$ cat config.mk
export PLATFORM = asap7
export DESIGN_NAME = uart_tx
export DESIGN_NICKNAME = d
export VERILOG_FILES = /design/src/rtl/uart_pkg.sv /design/src/rtl/uart_baud_tick.sv /design/src/rtl/uart_tx.sv
export SDC_FILE = /design/constraint.sdc
export NUM_CORES = 1
export LEC_CHECK = 0
export BUFFER_PORTS_ARGS = -buffer_cell BUFx3_ASAP7_75t_R
export CAP_MARGIN = 20
export CORE_UTILIZATION = 54
export CORNER = TC
export DETAILED_ROUTE_END_ITERATION = 10
export MAX_ROUTING_LAYER = M5
export PLACE_DENSITY_LB_ADDON = 0.2
export REMOVE_ABC_BUFFERS = 1
export SYNTH_ARGS = -nofsm -noshare
export SYNTH_HDL_FRONTEND = slang
export SYNTH_SLANG_ARGS = --single-unit
$ cat constraint.sdc
# times in ps, capacitances in fF
create_clock -name clk -period 320 [get_ports clk]
set_input_delay 64 -clock clk [delete_from_list [all_inputs] [get_ports clk]]
set_output_delay 64 -clock clk [all_outputs]
set_load 5 [all_outputs]
$ cat src/rtl/uart_pkg.sv
// Shared UART definitions: state encoding, data width and line levels.
// Used by both the transmitter and the receiver.
package uart_pkg;

  localparam int   DATA_W    = 8;
  localparam logic START_BIT = 1'b0;
  localparam logic STOP_BIT  = 1'b1;

  typedef enum logic [2:0] {
    IDLE   = 3'd0,
    START  = 3'd1,
    DATA   = 3'd2,
    PARITY = 3'd3,
    STOP   = 3'd4
  } uart_state_e;

  function automatic logic even_parity(input logic [DATA_W-1:0] data);
    return ^data;
  endfunction

endpackage

$ cat src/rtl/uart_baud_tick.sv
// Bit-time counter: tick is high during the last clk cycle of each bit time.
// restart re-aligns the count to the start of a new frame.
module uart_baud_tick #(
  parameter int CLKS_PER_BIT = 1
) (
  input  logic clk,
  input  logic rst_n,
  input  logic en,
  input  logic restart,
  output logic tick
);

  localparam logic [15:0] LAST = 16'(CLKS_PER_BIT - 1);

  logic [15:0] cnt_r;
  logic        tick_r;

  // Count clk cycles within a bit; tick_r flags the cycle where cnt_r == LAST.
  always_ff @(posedge clk or negedge rst_n) begin
    if (!rst_n) begin
      cnt_r  <= 16'd0;
      tick_r <= (LAST == 16'd0);
    end else if (restart || !en) begin
      cnt_r  <= 16'd0;
      tick_r <= (LAST == 16'd0);
    end else if (cnt_r == LAST) begin
      cnt_r  <= 16'd0;
      tick_r <= (LAST == 16'd0);
    end else begin
      cnt_r  <= cnt_r + 16'd1;
      tick_r <= ((cnt_r + 16'd1) == LAST);
    end
  end

  assign tick = tick_r;

endmodule

$ cat src/rtl/uart_tx.sv
// UART transmitter with one-entry holding register and back-to-back framing.
// Define UART_TX_PARITY_EN to insert an even parity bit after data bit 7.
module uart_tx
  import uart_pkg::*;
#(
  parameter int CLKS_PER_BIT = 1,
  parameter int STOP_BITS    = 1
) (
  input  logic              clk,
  input  logic              rst_n,
  input  logic [DATA_W-1:0] tx_data,
  input  logic              tx_valid,
  output logic              tx_ready,
  output logic              tx_out,
  output logic              tx_busy
);

  uart_state_e       state_r;
  logic [DATA_W-1:0] shift_r;
  logic [DATA_W-1:0] hold_data_r;
  logic              tx_ready_r;
  logic [2:0]        bit_idx_r;
  logic              stop_idx_r;
  logic              tx_out_r;
  logic              tx_busy_r;
`ifdef UART_TX_PARITY_EN
  logic              parity_r;
`endif

  logic tick_s;
  logic accept_s;
  logic last_stop_s;
  logic load_s;

  // Handshake and shifter-load decisions; load can only happen with the holding register full.
  always_comb begin
    accept_s    = tx_valid && tx_ready_r;
    last_stop_s = (stop_idx_r == 1'(STOP_BITS - 1));
    load_s      = !tx_ready_r &&
                  ((state_r == IDLE) || ((state_r == STOP) && tick_s && last_stop_s));
  end

  uart_baud_tick #(.CLKS_PER_BIT(CLKS_PER_BIT)) u_baud (
    .clk     (clk),
    .rst_n   (rst_n),
    .en      (state_r != IDLE),
    .restart (load_s),
    .tick    (tick_s)
  );

  // Holding register: filled on accept, emptied when the shifter takes it.
  always_ff @(posedge clk or negedge rst_n) begin
    if (!rst_n) begin
      hold_data_r <= 8'h00;
      tx_ready_r  <= 1'b1;
    end else if (accept_s) begin
      hold_data_r <= tx_data;
      tx_ready_r  <= 1'b0;
    end else if (load_s) begin
      tx_ready_r  <= 1'b1;
    end else begin
      tx_ready_r  <= tx_ready_r;
    end
  end

  // Frame state machine; tx_out/tx_busy are registered alongside the state.
  always_ff @(posedge clk or negedge rst_n) begin
    if (!rst_n) begin
      state_r    <= IDLE;
      shift_r    <= 8'h00;
      bit_idx_r  <= 3'd0;
      stop_idx_r <= 1'b0;
      tx_out_r   <= STOP_BIT;
      tx_busy_r  <= 1'b0;
`ifdef UART_TX_PARITY_EN
      parity_r   <= 1'b0;
`endif
    end else if (load_s) begin
      state_r    <= START;
      shift_r    <= hold_data_r;
      bit_idx_r  <= 3'd0;
      stop_idx_r <= 1'b0;
      tx_out_r   <= START_BIT;
      tx_busy_r  <= 1'b1;
`ifdef UART_TX_PARITY_EN
      parity_r   <= even_parity(hold_data_r);
`endif
    end else begin
      case (state_r)
        IDLE: begin
          tx_out_r  <= STOP_BIT;
          tx_busy_r <= 1'b0;
        end
        START: begin
          if (tick_s) begin
            state_r   <= DATA;
            tx_out_r  <= shift_r[0];
            shift_r   <= {1'b0, shift_r[7:1]};
            bit_idx_r <= 3'd0;
          end
        end
        DATA: begin
          if (tick_s) begin
            bit_idx_r <= bit_idx_r + 3'd1;
            if (bit_idx_r == 3'd7) begin
`ifdef UART_TX_PARITY_EN
              state_r    <= PARITY;
              tx_out_r   <= parity_r;
`else
              state_r    <= STOP;
              tx_out_r   <= STOP_BIT;
              stop_idx_r <= 1'b0;
`endif
            end else begin
              tx_out_r <= shift_r[0];
              shift_r  <= {1'b0, shift_r[7:1]};
            end
          end
        end
`ifdef UART_TX_PARITY_EN
        PARITY: begin
          if (tick_s) begin
            state_r    <= STOP;
            tx_out_r   <= STOP_BIT;
            stop_idx_r <= 1'b0;
          end
        end
`endif
        STOP: begin
          if (tick_s) begin
            if (last_stop_s) begin
              state_r   <= IDLE;
              tx_out_r  <= STOP_BIT;
              tx_busy_r <= 1'b0;
            end else begin
              stop_idx_r <= stop_idx_r + 1'b1;
            end
          end
        end
        default: begin
          state_r   <= IDLE;
          tx_out_r  <= STOP_BIT;
          tx_busy_r <= 1'b0;
        end
      endcase
    end
  end

  assign tx_ready = tx_ready_r;
  assign tx_out   = tx_out_r;
  assign tx_busy  = tx_busy_r;

endmodule

; ---- Word-level counts from Yosys, hierarchy flattened
; Cells that the tools add are included.
[totals]
regBits = 43
[op_classes]
eq_ne = 12
reduce_logical = 22
n_addsub = 3
muxes = 39
n_bitwise = 1
[ops]
columns = operator, count
row1 = $logic_not A16 Y1, 2
row2 = $mux W16, 2
row3 = $mux W8, 4
row4 = $mux W3, 9
row5 = $mux W1, 18
row6 = $add A16 B1 Y16 const B, 1
row7 = $pmux W8 S2, 1
row8 = $pmux W3 S4, 1
row9 = $reduce_and A4 Y1, 3
row10 = $ne A3 B1 Y1 const B, 3
row11 = $ne A3 B2 Y1 const B, 3
row12 = $reduce_bool A3 Y1, 3
row13 = $eq A3 B3 Y1 const B, 2
row14 = $pmux W3 S2, 1
row15 = $reduce_and A3 Y1, 2
row16 = $reduce_and A6 Y1, 1
row17 = $logic_and A1 B1 Y1, 4
row18 = $ne A2 B1 Y1 const B, 2
row19 = $pmux W1 S2, 2
row20 = $add A3 B1 Y3 const B, 1
row21 = $eq A3 B1 Y1 const B, 1
row22 = $eq A3 B2 Y1 const B, 1
row23 = $logic_not A3 Y1, 1
row24 = $pmux W1 S3, 1
row25 = other kinds (6), 8

; ---- Longest topological paths before layout
; Gate-level depths: netlist of the first run.
[depth]
ltp_word = 7
ltp_mapped = 7
mapped_depth_nobuf = 5

; ---- Hierarchy
; A second synthesis of the first run with hierarchy kept.
[hier_totals]
hier_cells = 231
area_unflattened_um2 = 34.773
[modules_own_cells]
columns = module, seq_area_each_um2, instances, cells_per_inst, area_per_inst_um2
row1 = uart_tx, 9.477, 1, 151, 22.176
row2 = uart_baud_tick, 6.444, 1, 80, 12.597

; ---- Least setup slack after synthesis of the first run
; Ideal clock, no wire load.
[synth_timing]
path_type = register to register
from = register u_baud.cnt_r[1]
to = register u_baud.cnt_r[15]
required_time_ps = 301.5
setup_slack_ps = 9.9
period_less_slack_ps = 310.1
arrival_ps = 291.5
stages_incl_launch_ff = 6
path_buffers = 0
cell_sequence = DFFASRHQNx1 -> OR5x1 -> OR4x1 -> OR4x1 -> XOR2x2 -> AND2x4
[synth_via]
elab_chain_len = 3
elab_cells_between_ends = 4
[synth_rtl]
columns = item, line
row1 = "start, declared", uart_baud_tick.sv:15  ; logic [15:0] cnt_r;
row2 = "start signal, assigned", uart_baud_tick.sv:30  ; cnt_r <= cnt_r + 16'd1;
row3 = $add A16 B1 Y16 / $logic_not A16 Y1 (equally long branches), "uart_baud_tick.sv:30, uart_baud_tick.sv:26"
row4 = $mux W16 (*), uart_baud_tick.sv:26  ; end else if (cnt_r == LAST) begin
row5 = $mux W16 (*), uart_baud_tick.sv:23  ; end else if (restart || !en) begin
; Every way passes the cells marked *; elsewhere a longest branch is shown, timed or not.
; A chain may end at the register's enable or synchronous reset.

; ---- Final worst setup path of the first run
[layout_timing]
from = register u_baud.cnt_r[3]
to = register u_baud.cnt_r[15]
; The elaborated chain is that of the path after synthesis.

==> results of run 1 <==
[kinds of logic after synthesis]
logic type | synth area share
simple gates | 0.250
compound gates | 0.169
flops | 0.515
buf+inv | 0.0434
xor+xnor | 0.0208
other cells | 0.00142
[cell type report]
type / count / area [sq um] / share of cell area
well taps: 54 / 1.57 / 0.0432
clock buffers: 6 / 0.539 / 0.0148
inverters: 19 / 0.831 / 0.0228
flip-flops and latches: 42 / 15.9 / 0.437
tie cells: 42 / 1.84 / 0.0504
multi-input cells: 138 / 13.6 / 0.373
clock inverters: 2 / 0.146 / 0.00400
repair buffers: 23 / 2.01 / 0.0552
[flip-flops by register name (all words and copies together), names as in the netlist]
signal and cells:
u_baud.cnt_r 16, hold_data_r 8, shift_r 8, bit_idx_r 3
state_r 3, tx_busy 1, tx_out 1, tx_ready 1
u_baud.tick 1
[routing by layer]
metal	vias to the layer above	share of wire
M6	0	0
M1	796	-
M2	1146	0.40
M7	-	0
M3	87	0.51
M5	0	0.022
M4	12	0.061
[power by group through the flow]
stage | clock, mW | combinational (mW) | sequential, mW
global route | 0.0846 | 0.325 | 0.224
finish | 0.0796 | 0.310 | 0.221
detailed placement | 0 | 0.308 | 0.226
floorplan | 0 | 0.260 | 0.224
global placement | 0 | 0.305 | 0.225
CTS | 0.0803 | 0.309 | 0.221
[placed cells by master, fill, tap and decap left out, types with 9 or more instances in the layout]
cell / netlist / layout
BUFx3: 0 / 23
NOR2x1: 10 / 10
NAND2x1: 19 / 19
AND3x1: 17 / 17
DFFASRHQNx1: 42 / 42
OA211x2: 10 / 10
INVx1: 19 / 19
AO21x1: 23 / 23
TIEHIx1: 1 / 42
AND2x2: 9 / 9
[worst register-to-register path: stages, from the launching register on]
cell and delay [ps]:
DFFASRHQNx1 76, OR5x1 54, OR4x1 49, OR4x1 52, XOR2x2 40, AND2x4 18
[worst max-delay path by stage]
stage / endpoint / slack [ps] / cells after the start
2_1_floorplan: u_baud.cnt_r[15] / 10 / 5
3_3_place_gp: u_baud.cnt_r[15] / 30 / 5
3_5_place_dp: u_baud.cnt_r[15] / 26 / 5
4_1_cts: u_baud.cnt_r[15] / 19 / 5
5_1_grt: u_baud.cnt_r[7] / 12 / 6
6_report: u_baud.cnt_r[15] / 18 / 5
==> qor.yml, run 1 <==
status:
  status: "completed"
clock_network:
  cts_buffers: 5
  postCtsResizedCells: 0
  clock-sinks: 42
  htreeDepth: 2
  cts_tree: "built"
  clk_pin_slew_worst_paths_ps: 41
  clock_path_buffers: 2
  postCtsSetupBuffers: 0
  holdBufCountCts: 0
  clock_latency_ps: 56
  cts.root.buffer_cell: "BUFx2"
detailed_routing:
  routedWlPerCell_um: 1.42
  drc: 0
  vias: 2041
  drt_first_pass_iters: 2
  viasPerCell: 6.26
  ant_nets: 0
  drt_wl_total_um: 462
  wl_m4_um: 28
  wirelength_m2_um: 186
  wl_m3_um: 236
  drtIter0Drc: 64
cells_and_area:
  drive_gt1_frac: 0.250
  fillers: 284
  layout.cells.non_filler: 326
  areaGrowthSynthToFinish_pct: 18.0
  antenna_cells: 0
  final_area_sq_um: 36.5
  nNetsFinal: 282
  utilization: 0.666
grt:
  use_m3: 0.138
  grt_pass1_wl_um: 799
  grt.busiest_layer: "M2"
  use_m2: 0.154
  track_usage: 0.0885
  grt_use_m4: 0.0216
  grt_max_degree: 43
  grt-ovfl-total: 0
  grt_pass1_vias: 1861
sta:
  hold_viol: 0
  fmax_mhz: 3310
  maxSlewHeadroom: 0.595
  min_period_over_period: 0.945
  min_period_ps: 302
  slew_viol_final: 0
  tightest_slew_ps: 129
  rsz0062_at_grt: "no"
  holdWs_ps: 8.92
  finalWorstSetupSlack_ps: 17.6
  clock_skew_ps: 6.68
  tns_ps: 0
  final-setup-viol-count: 0
yosys:
  ys_types: 25
  synth_top_area_frac: 0.515
  yosysMostFrequentCell: "DFFASRHQNx1"
  syn_area_sq_um: 30.9
  synthTopCellsByArea: "DFFASRHQNx1, AO21x1, NAND2x1, AND3x1, OA211x2"
  async_flop_share: 1.00
  yosysTopAreaCell: "DFFASRHQNx1"
  synth_cells: 207
  ys_seq_area_frac: 0.515
  synth_area_per_cell_sq_um: 0.149
  synth_seq_cells: 42
  ys.flop_type: "DFFASRHQNx1"
  yosysWarnings: 1
  ys_top_cells_by_count: "DFFASRHQNx1, AO21x1, INVx1, NAND2x1, AND3x1"
run:
  cap_violations: 0
floorplan:
  die_w_um: 9.56
  die_y_um: 9.56
  start_util: 0.565
  ioPinCount: 14
  num_rows: 27
  dieArea_sq_um: 91.5
  core_sq_um: 54.7
critical_path:
  slowest_stage: "DFFASRHQNx1"
  crit_chain: "OR5x1, OR4x1, OR4x1, XOR2x2, AND2x4"
  critPathBufInv: 0
  critPathMaxFanout: 4
  r2r_start: "u_baud.cnt_r[3]"
  reg2reg_to: "u_baud.cnt_r[15]"
  startpoint: "u_baud.cnt_r[3]"
  slowest_delay_ps: 76
  reg2reg_depth: 5
  cp.arrival_ps: 343
  required_ps: 361
  r2r_slack_ps: 18
  path_class: "reg -> reg"
  start_kind: "flip-flop"
  path_delay_family: "simple AND/OR/NAND/NOR gates"
  cpMostUsedCell: "OR4x1"
  endpoint_kind: "flip-flop"
pwr:
  p_seq_frac: 0.362
  ir_drop_mv: 4.05
  combinationalPowerShare: 0.508
  clockPowerShare: 0.130
  power_mw: 0.611
  p_per_area_nw_per_um2: 16800
  p_int_mw: 0.368
  swShare: 0.397
  leakagePower_nw: 24.2
  p_sw_mw: 0.242
placement:
  dpl.hpwl_um: 340
  dp_slack_ps: 25.5
  dp.cells: 318
  io_buffer_count: 13
  post_dp_cell_area_sq_um: 35.8
  routabilityCongestion: 0.608
hold_path:
  min_path_type: "in -> reg"
  min_delay_path_depth: 2
  hold_end: "tx_ready"
  holdCritStartpoint: "tx_valid"
(Power assumes the default switching activity.)
==> run 2: changes to the inputs <==
Settings changed: CORE_UTILIZATION 54 to 49, SYNTH_HIERARCHICAL set to 1, SYNTH_MINIMUM_KEEP_SIZE set to 0.
==> qor.yml, run 2 <==
grt:
  grt.busiest_layer: "M2"  # unchanged
  grt_max_degree: 43  # unchanged
  grt_use_m4: 0.0181  # was 0.0216
  use_m2: 0.171  # was 0.154
  grt_pass1_wl_um: 915  # was 799 um
  use_m3: 0.107  # was 0.138
  track_usage: 0.0827  # was 0.0885
  grt_pass1_vias: 1971  # was 1861
  grt-ovfl-total: 0  # unchanged
placement:
  routabilityCongestion: 0.569  # was 0.608
  dpl.hpwl_um: 379  # was 340 um
  io_buffer_count: 13  # unchanged
  dp_slack_ps: 15.0  # was 25.5 ps
  dp.cells: 337  # was 318
detailed_routing:
  drc: 0  # unchanged
  drt_first_pass_iters: 3  # was 2
  drt_wl_total_um: 542  # was 462 um
  ant_nets: 0  # unchanged
  viasPerCell: 6.58  # was 6.26
  routedWlPerCell_um: 1.55  # was 1.42 um
  drtIter0Drc: 81  # was 64
  vias: 2303  # was 2041
yosys:
  ys_top_cells_by_count: "DFFASRHQNx1, INVx1, AND3x1"  # was DFFASRHQNx1, AO21x1, INVx1, NAND2x1, AND3x1
  synth_area_per_cell_sq_um: 0.151  # was 0.149 sq um
  synth_cells: 231  # was 207
  ys_types: 33  # was 25
  syn_area_sq_um: 34.8  # was 30.9 sq um
  async_flop_share: 1.00  # unchanged
  ys.flop_type: "DFFASRHQNx1"  # unchanged
  synth_top_area_frac: 0.458  # was 0.515
  synth_seq_cells: 42  # unchanged
  yosysWarnings: 33  # was 1
  ys_seq_area_frac: 0.458  # was 0.515
  yosysTopAreaCell: "DFFASRHQNx1"  # unchanged
  yosysMostFrequentCell: "DFFASRHQNx1"  # unchanged
  synthTopCellsByArea: "DFFASRHQNx1, AOI21x1, OA221x2, AND3x1, AO21x1"  # was DFFASRHQNx1, AO21x1, NAND2x1, AND3x1, OA211x2
clock_network:
  htreeDepth: 2  # unchanged
  clock-sinks: 42  # unchanged
  holdBufCountCts: 0  # unchanged
  cts.root.buffer_cell: "BUFx2"  # unchanged
  cts_tree: "built"  # unchanged
  clk_pin_slew_worst_paths_ps: 40  # was 41 ps
  postCtsResizedCells: 0  # unchanged
  cts_buffers: 5  # unchanged
  clock_latency_ps: 55  # was 56 ps
  clock_path_buffers: 2  # unchanged
hold_path:
  min_path_type: "in -> reg"  # unchanged
  min_delay_path_depth: 2  # unchanged
  hold_end: "hold_data_r[5]"  # was tx_ready
  holdCritStartpoint: "tx_data[5]"  # was tx_valid
sta:
  holdWs_ps: 19.5  # was 8.92 ps
  tightest_slew_ps: 129  # about the same
  fmax_mhz: 3280  # was 3310 MHz
  hold_viol: 0  # unchanged
  min_period_ps: 305  # was 302 ps
  maxSlewHeadroom: 0.597  # was 0.595
  rsz0062_at_grt: "no"  # unchanged
  finalWorstSetupSlack_ps: 15.1  # was 17.6 ps
  slew_viol_final: 0  # unchanged
  clock_skew_ps: 5.01  # was 6.68 ps
  min_period_over_period: 0.953  # was 0.945
  final-setup-viol-count: 0  # unchanged
critical_path:
  critPathMaxFanout: 23  # was 4
  crit_chain: "BUFx6f, AND4x1, AO31x2, OAI21x1, BUFx3, AOI21x1"  # was OR5x1, OR4x1, OR4x1, XOR2x2, AND2x4
  r2r_start: "state_r[0]"  # was u_baud.cnt_r[3]
  reg2reg_depth: 6  # was 5
  endpoint_kind: "flip-flop"  # unchanged
  path_class: "reg -> reg"  # unchanged
  r2r_slack_ps: 15  # was 18 ps
  slowest_delay_ps: 90  # was 76 ps
  critPathBufInv: 2  # was 0
  startpoint: "state_r[0]"  # was u_baud.cnt_r[3]
  slowest_stage: "DFFASRHQNx1"  # unchanged
  required_ps: 357  # was 361 ps
  cp.arrival_ps: 342  # was 343 ps
  path_delay_family: "flip-flops"  # was simple AND/OR/NAND/NOR gates
  reg2reg_to: "shift_r[1]"  # was u_baud.cnt_r[15]
  start_kind: "flip-flop"  # unchanged
cells_and_area:
  final_cell_mix: "DFFASRHQNx1, TIEHIx1, BUFx3"  # was DFFASRHQNx1, TIEHIx1, AO21x1, BUFx3
  largest_reg_flops: 16  # unchanged
  top_regs: "u_baud/cnt_r: 16 flops, hold_data_r: 8 flops, shift_r: 8 flops"  # was u_baud.cnt_r: 16 flops, hold_data_r: 8 flops, shift_r: 8 flops
  nNetsFinal: 300  # was 282
  antenna_cells: 0  # unchanged
  drive_gt1_frac: 0.252  # was 0.250
  areaGrowthSynthToFinish_pct: 14.7  # was 18.0%
  layout.cells.non_filler: 350  # was 326
  regMostFlops: "u_baud/cnt_r"  # was u_baud.cnt_r
pwr:
  ir_drop_mv: 5.06  # was 4.05 mV
  p_int_mw: 0.432  # was 0.368 mW
  p_per_area_nw_per_um2: 18500  # was 16800 nW/um^2
  leakagePower_nw: 25.9  # was 24.2 nW
  p_seq_frac: 0.311  # was 0.362
  power_mw: 0.737  # was 0.611 mW
  swShare: 0.414  # was 0.397
  p_sw_mw: 0.305  # was 0.242 mW
  combinationalPowerShare: 0.563  # was 0.508
  clockPowerShare: 0.126  # was 0.130
floorplan:
  core_sq_um: 67.8  # was 54.7 sq um
  dieArea_sq_um: 109  # was 91.5 sq um
  die_y_um: 10.4  # was 9.56 um
  ioPinCount: 14  # unchanged
  num_rows: 30  # was 27
  die_w_um: 10.4  # was 9.56 um
  start_util: 0.513  # was 0.565
run:
  cap_violations: 0  # unchanged
status:
  status: "completed"  # unchanged
run 2: power groups by stage:
stage / Combinational [mW] / Clock [mW] / Sequential [mW]
after CTS: 0.389 / 0.0929 / 0.233
after global placement: 0.385 / 0 / 0.238
after detailed placement: 0.388 / 0 / 0.238
final: 0.415 / 0.0927 / 0.229
after global routing: 0.436 / 0.0967 / 0.233
after floorplan: 0.314 / 0 / 0.245
run 2: layout make-up:
class                   count  area, sq um
repair buffers             27         2.42
fillers                   345         27.9
inverters                  22        0.962
well taps                  60         1.75
multi-input cells         149         16.2
tie cells                  42         1.84
flip-flops and latches     42         15.9
clock buffers               8        0.816
run 2: through the flow:
stage	setup TNS, ps	cell area (sq um)	util
5_1_grt	0	39.9	0.588
3_5_place_dp	0	38.6	0.570
4_1_cts	0	39.4	0.582
6_report	0	39.9	0.588
2_1_floorplan	-488	34.9	-
3_3_place_gp	0	38.6	0.570
run 2: cell families after synthesis:
kind of cell / Yosys count / share of synthesized area
flip-flops: 42 / 0.458
AND/OR/NAND/NOR: 81 / 0.218
XOR/XNOR: 4 / 0.0184
other: 2 / 0.00252
buffers and inverters: 38 / 0.0746
AO/OA/AOI/OAI: 64 / 0.229
run 2: how the worst max path moves through the flow:
stage                       to  slack (ps)  cells past startpoint
floorplan           shift_r[7]         -62                      4
global placement    shift_r[7]          15                      5
detailed placement  shift_r[7]          15                      5
CTS                 shift_r[7]          11                      5
global route        shift_r[1]           6                      6
finish              shift_r[1]          15                      6
run 2: what timing repair did:
action | CTS | global route
setup buffers | 0 | 5
setup endpoints to repair | 0 | 1
hold endpoints to repair | 0 | 0
run 2: worst register-to-register path, stage delays in order (launching register included):
cell and delay (ps):
DFFASRHQNx1 90, BUFx6f 39, AND4x1 40, AO31x2 48
OAI21x1 29, BUFx3 29, AOI21x1 13
run 2: routing by layer:
metal	up-vias	routed length, um
M4	11	32
M5	0	11
M1	885	-
M2	1306	249
M6	0	0
M7	-	0
M3	101	249
==> run 3: changes to the inputs <==
Settings changed: CORE_UTILIZATION 49 to 55.
==> qor.yml, run 3 (same netlist as run 2, synthesis figures left out) <==
status:
  status: "completed"  # unchanged
sta:
  finalWorstSetupSlack_ps: 17.8  # was 15.1 ps
  rsz0062_at_grt: "no"  # unchanged
  tns_ps: 0  # unchanged
  min_period_ps: 302  # was 305 ps
  slew_viol_final: 0  # unchanged
  clock_skew_ps: 5.77  # was 5.01 ps
  fmax_mhz: 3310  # was 3280 MHz
  final-setup-viol-count: 0  # unchanged
  maxSlewHeadroom: 0.574  # was 0.597
  hold_viol: 0  # unchanged
  min_period_over_period: 0.945  # was 0.953
  holdWs_ps: 15.8  # was 19.5 ps
  tightest_slew_ps: 136  # was 129 ps
floorplan:
  core_sq_um: 61.7  # was 67.8 sq um
  num_rows: 29  # was 30
  start_util: 0.563  # was 0.513
  die_w_um: 9.95  # was 10.4 um
  die_y_um: 9.95  # was 10.4 um
  ioPinCount: 14  # unchanged
  dieArea_sq_um: 99.0  # was 109 sq um
cells_and_area:
  nNetsFinal: 293  # was 300
  regMostFlops: "u_baud/cnt_r"  # unchanged
  drive_gt1_frac: 0.233  # was 0.252
  antenna_cells: 0  # unchanged
  top_regs: "u_baud/cnt_r: 16 flops, hold_data_r: 8 flops, shift_r: 8 flops"  # unchanged
  fillers: 349  # was 345
  areaGrowthSynthToFinish_pct: 12.7  # was 14.7%
  final_cell_mix: "DFFASRHQNx1, TIEHIx1, INVx1"  # was DFFASRHQNx1, TIEHIx1, BUFx3
  largest_reg_flops: 16  # unchanged
  layout.cells.non_filler: 341  # was 350
pwr:
  clockPowerShare: 0.128  # was 0.126
  combinationalPowerShare: 0.556  # was 0.563
  p_seq_frac: 0.316  # was 0.311
  p_int_mw: 0.415  # was 0.432 mW
  p_per_area_nw_per_um2: 18200  # was 18500 nW/um^2
  swShare: 0.420  # was 0.414
  leakagePower_nw: 24.8  # was 25.9 nW
  power_mw: 0.715  # was 0.737 mW
  ir_drop_mv: 4.81  # was 5.06 mV
  p_sw_mw: 0.300  # was 0.305 mW
clock_network:
  postCtsSetupBuffers: 0  # unchanged
  clock_path_buffers: 2  # unchanged
  cts_tree: "built"  # unchanged
  holdBufCountCts: 0  # unchanged
  clock-sinks: 42  # unchanged
  htreeDepth: 2  # unchanged
  cts.root.buffer_cell: "BUFx2"  # unchanged
  cts_buffers: 5  # unchanged
  clock_latency_ps: 54  # was 55 ps
  postCtsResizedCells: 0  # unchanged
  clk_pin_slew_worst_paths_ps: 38  # was 40 ps
grt:
  grt_max_degree: 43  # unchanged
  grt-ovfl-total: 0  # unchanged
  grt_pass1_wl_um: 893  # was 915 um
  grt_pass1_vias: 1965  # was 1971
  track_usage: 0.0906  # was 0.0827
detailed_routing:
  vias: 2180  # was 2303
  ant_nets: 0  # unchanged
  wl_m4_um: 34  # was 32 um
  drt_wl_total_um: 520  # was 542 um
  wl_m3_um: 248  # was 249 um
  viasPerCell: 6.39  # was 6.58
  drtIter0Drc: 18  # was 81
  drt_first_pass_iters: 3  # unchanged
  wirelength_m2_um: 229  # was 249 um
  routedWlPerCell_um: 1.52  # was 1.55 um
  drc: 0  # unchanged
critical_path:
  endpoint_kind: "flip-flop"  # unchanged
  crit_chain: "INVx1, OA211x2, AND2x2, INVx1, AND2x2, AND5x1, AO21x2"  # was BUFx6f, AND4x1, AO31x2, OAI21x1, BUFx3, AOI21x1
  reg2reg_depth: 7  # was 6
  slowest_delay_ps: 61  # was 90 ps
  critPathMaxFanout: 14  # was 23
  start_kind: "flip-flop"  # unchanged
  slowest_stage: "DFFASRHQNx1"  # unchanged
  required_ps: 357  # about the same
  path_class: "reg -> reg"  # unchanged
  cp.arrival_ps: 340  # was 342 ps
placement:
  dp_slack_ps: 29.1  # was 15.0 ps
  io_buffer_count: 13  # unchanged
  dpl.hpwl_um: 373  # was 379 um
  dp.cells: 333  # was 337
  routabilityCongestion: 0.597  # was 0.569
run:
  cap_violations: 0  # unchanged
hold_path:
  min_path_type: "in -> async"  # was in -> reg
run 3: changes by cell type in the layout (fill, tap and decap cells not counted), sizes merged:
cell | before | now
BUF | 35 | 28
run 3: layer usage:
metal	GRT usage	vias to the layer above	part of all wire
M7	-	-	0
M4	0.0203	14	0.065
M2	0.179	1218	0.44
M1	-	871	-
M5	0.0190	0	0.015
M6	-	0	0
M3	0.124	77	0.48
run 3: layout make-up:
type / count / area (sq um) / share of cell area
clock buffers: 8 / 0.816 / 0.0208
inverters: 22 / 0.962 / 0.0245
multi-input cells: 149 / 16.2 / 0.412
flip-flops and latches: 42 / 15.9 / 0.406
well taps: 58 / 1.69 / 0.0431
tie cells: 42 / 1.84 / 0.0469
repair buffers: 20 / 1.81 / 0.0461
run 3: worst paths after layout:
| check | startpoint | to | slack, ps |
|---|---|---|---|
| max in group asynchronous | rst_n | u_baud/tick | 233 |
| min in group clk | tx_data[6] | hold_data_r[6] | 21 |
| setup reg to reg | u_baud/tick | u_baud/cnt_r[14] | 18 |
| hold / removal | rst_n | bit_idx_r[1] | 16 |
| setup / recovery | u_baud/tick | u_baud/cnt_r[14] | 18 |
| hold reg to reg | shift_r[0] | shift_r[0] | 54 |
run 3: power by group through the flow:
| stage | Sequential [mW] | Combinational (mW) | Clock [mW] |
|---|---|---|---|
| 2_1_floorplan | 0.245 | 0.314 | 0 |
| 3_3_place_gp | 0.231 | 0.394 | 0 |
| 3_5_place_dp | 0.231 | 0.398 | 0 |
| 4_1_cts | 0.226 | 0.399 | 0.0925 |
| 5_1_grt | 0.229 | 0.415 | 0.0971 |
| 6_report | 0.226 | 0.398 | 0.0913 |
run 3: worst max-delay path: cells and delay by family, from the launching register on:
kind	cells	cell delay (ps)
buf+inv	2	44
simple gates	3	113
flops	1	61
compound gates	2	63
run 3: metrics by stage:
step                       util  area (sq um)
after floorplan               -          34.9
after global placement    0.622          38.4
after detailed placement  0.622          38.4
after CTS                 0.635          39.2
after global routing      0.635          39.2
final                     0.635          39.2
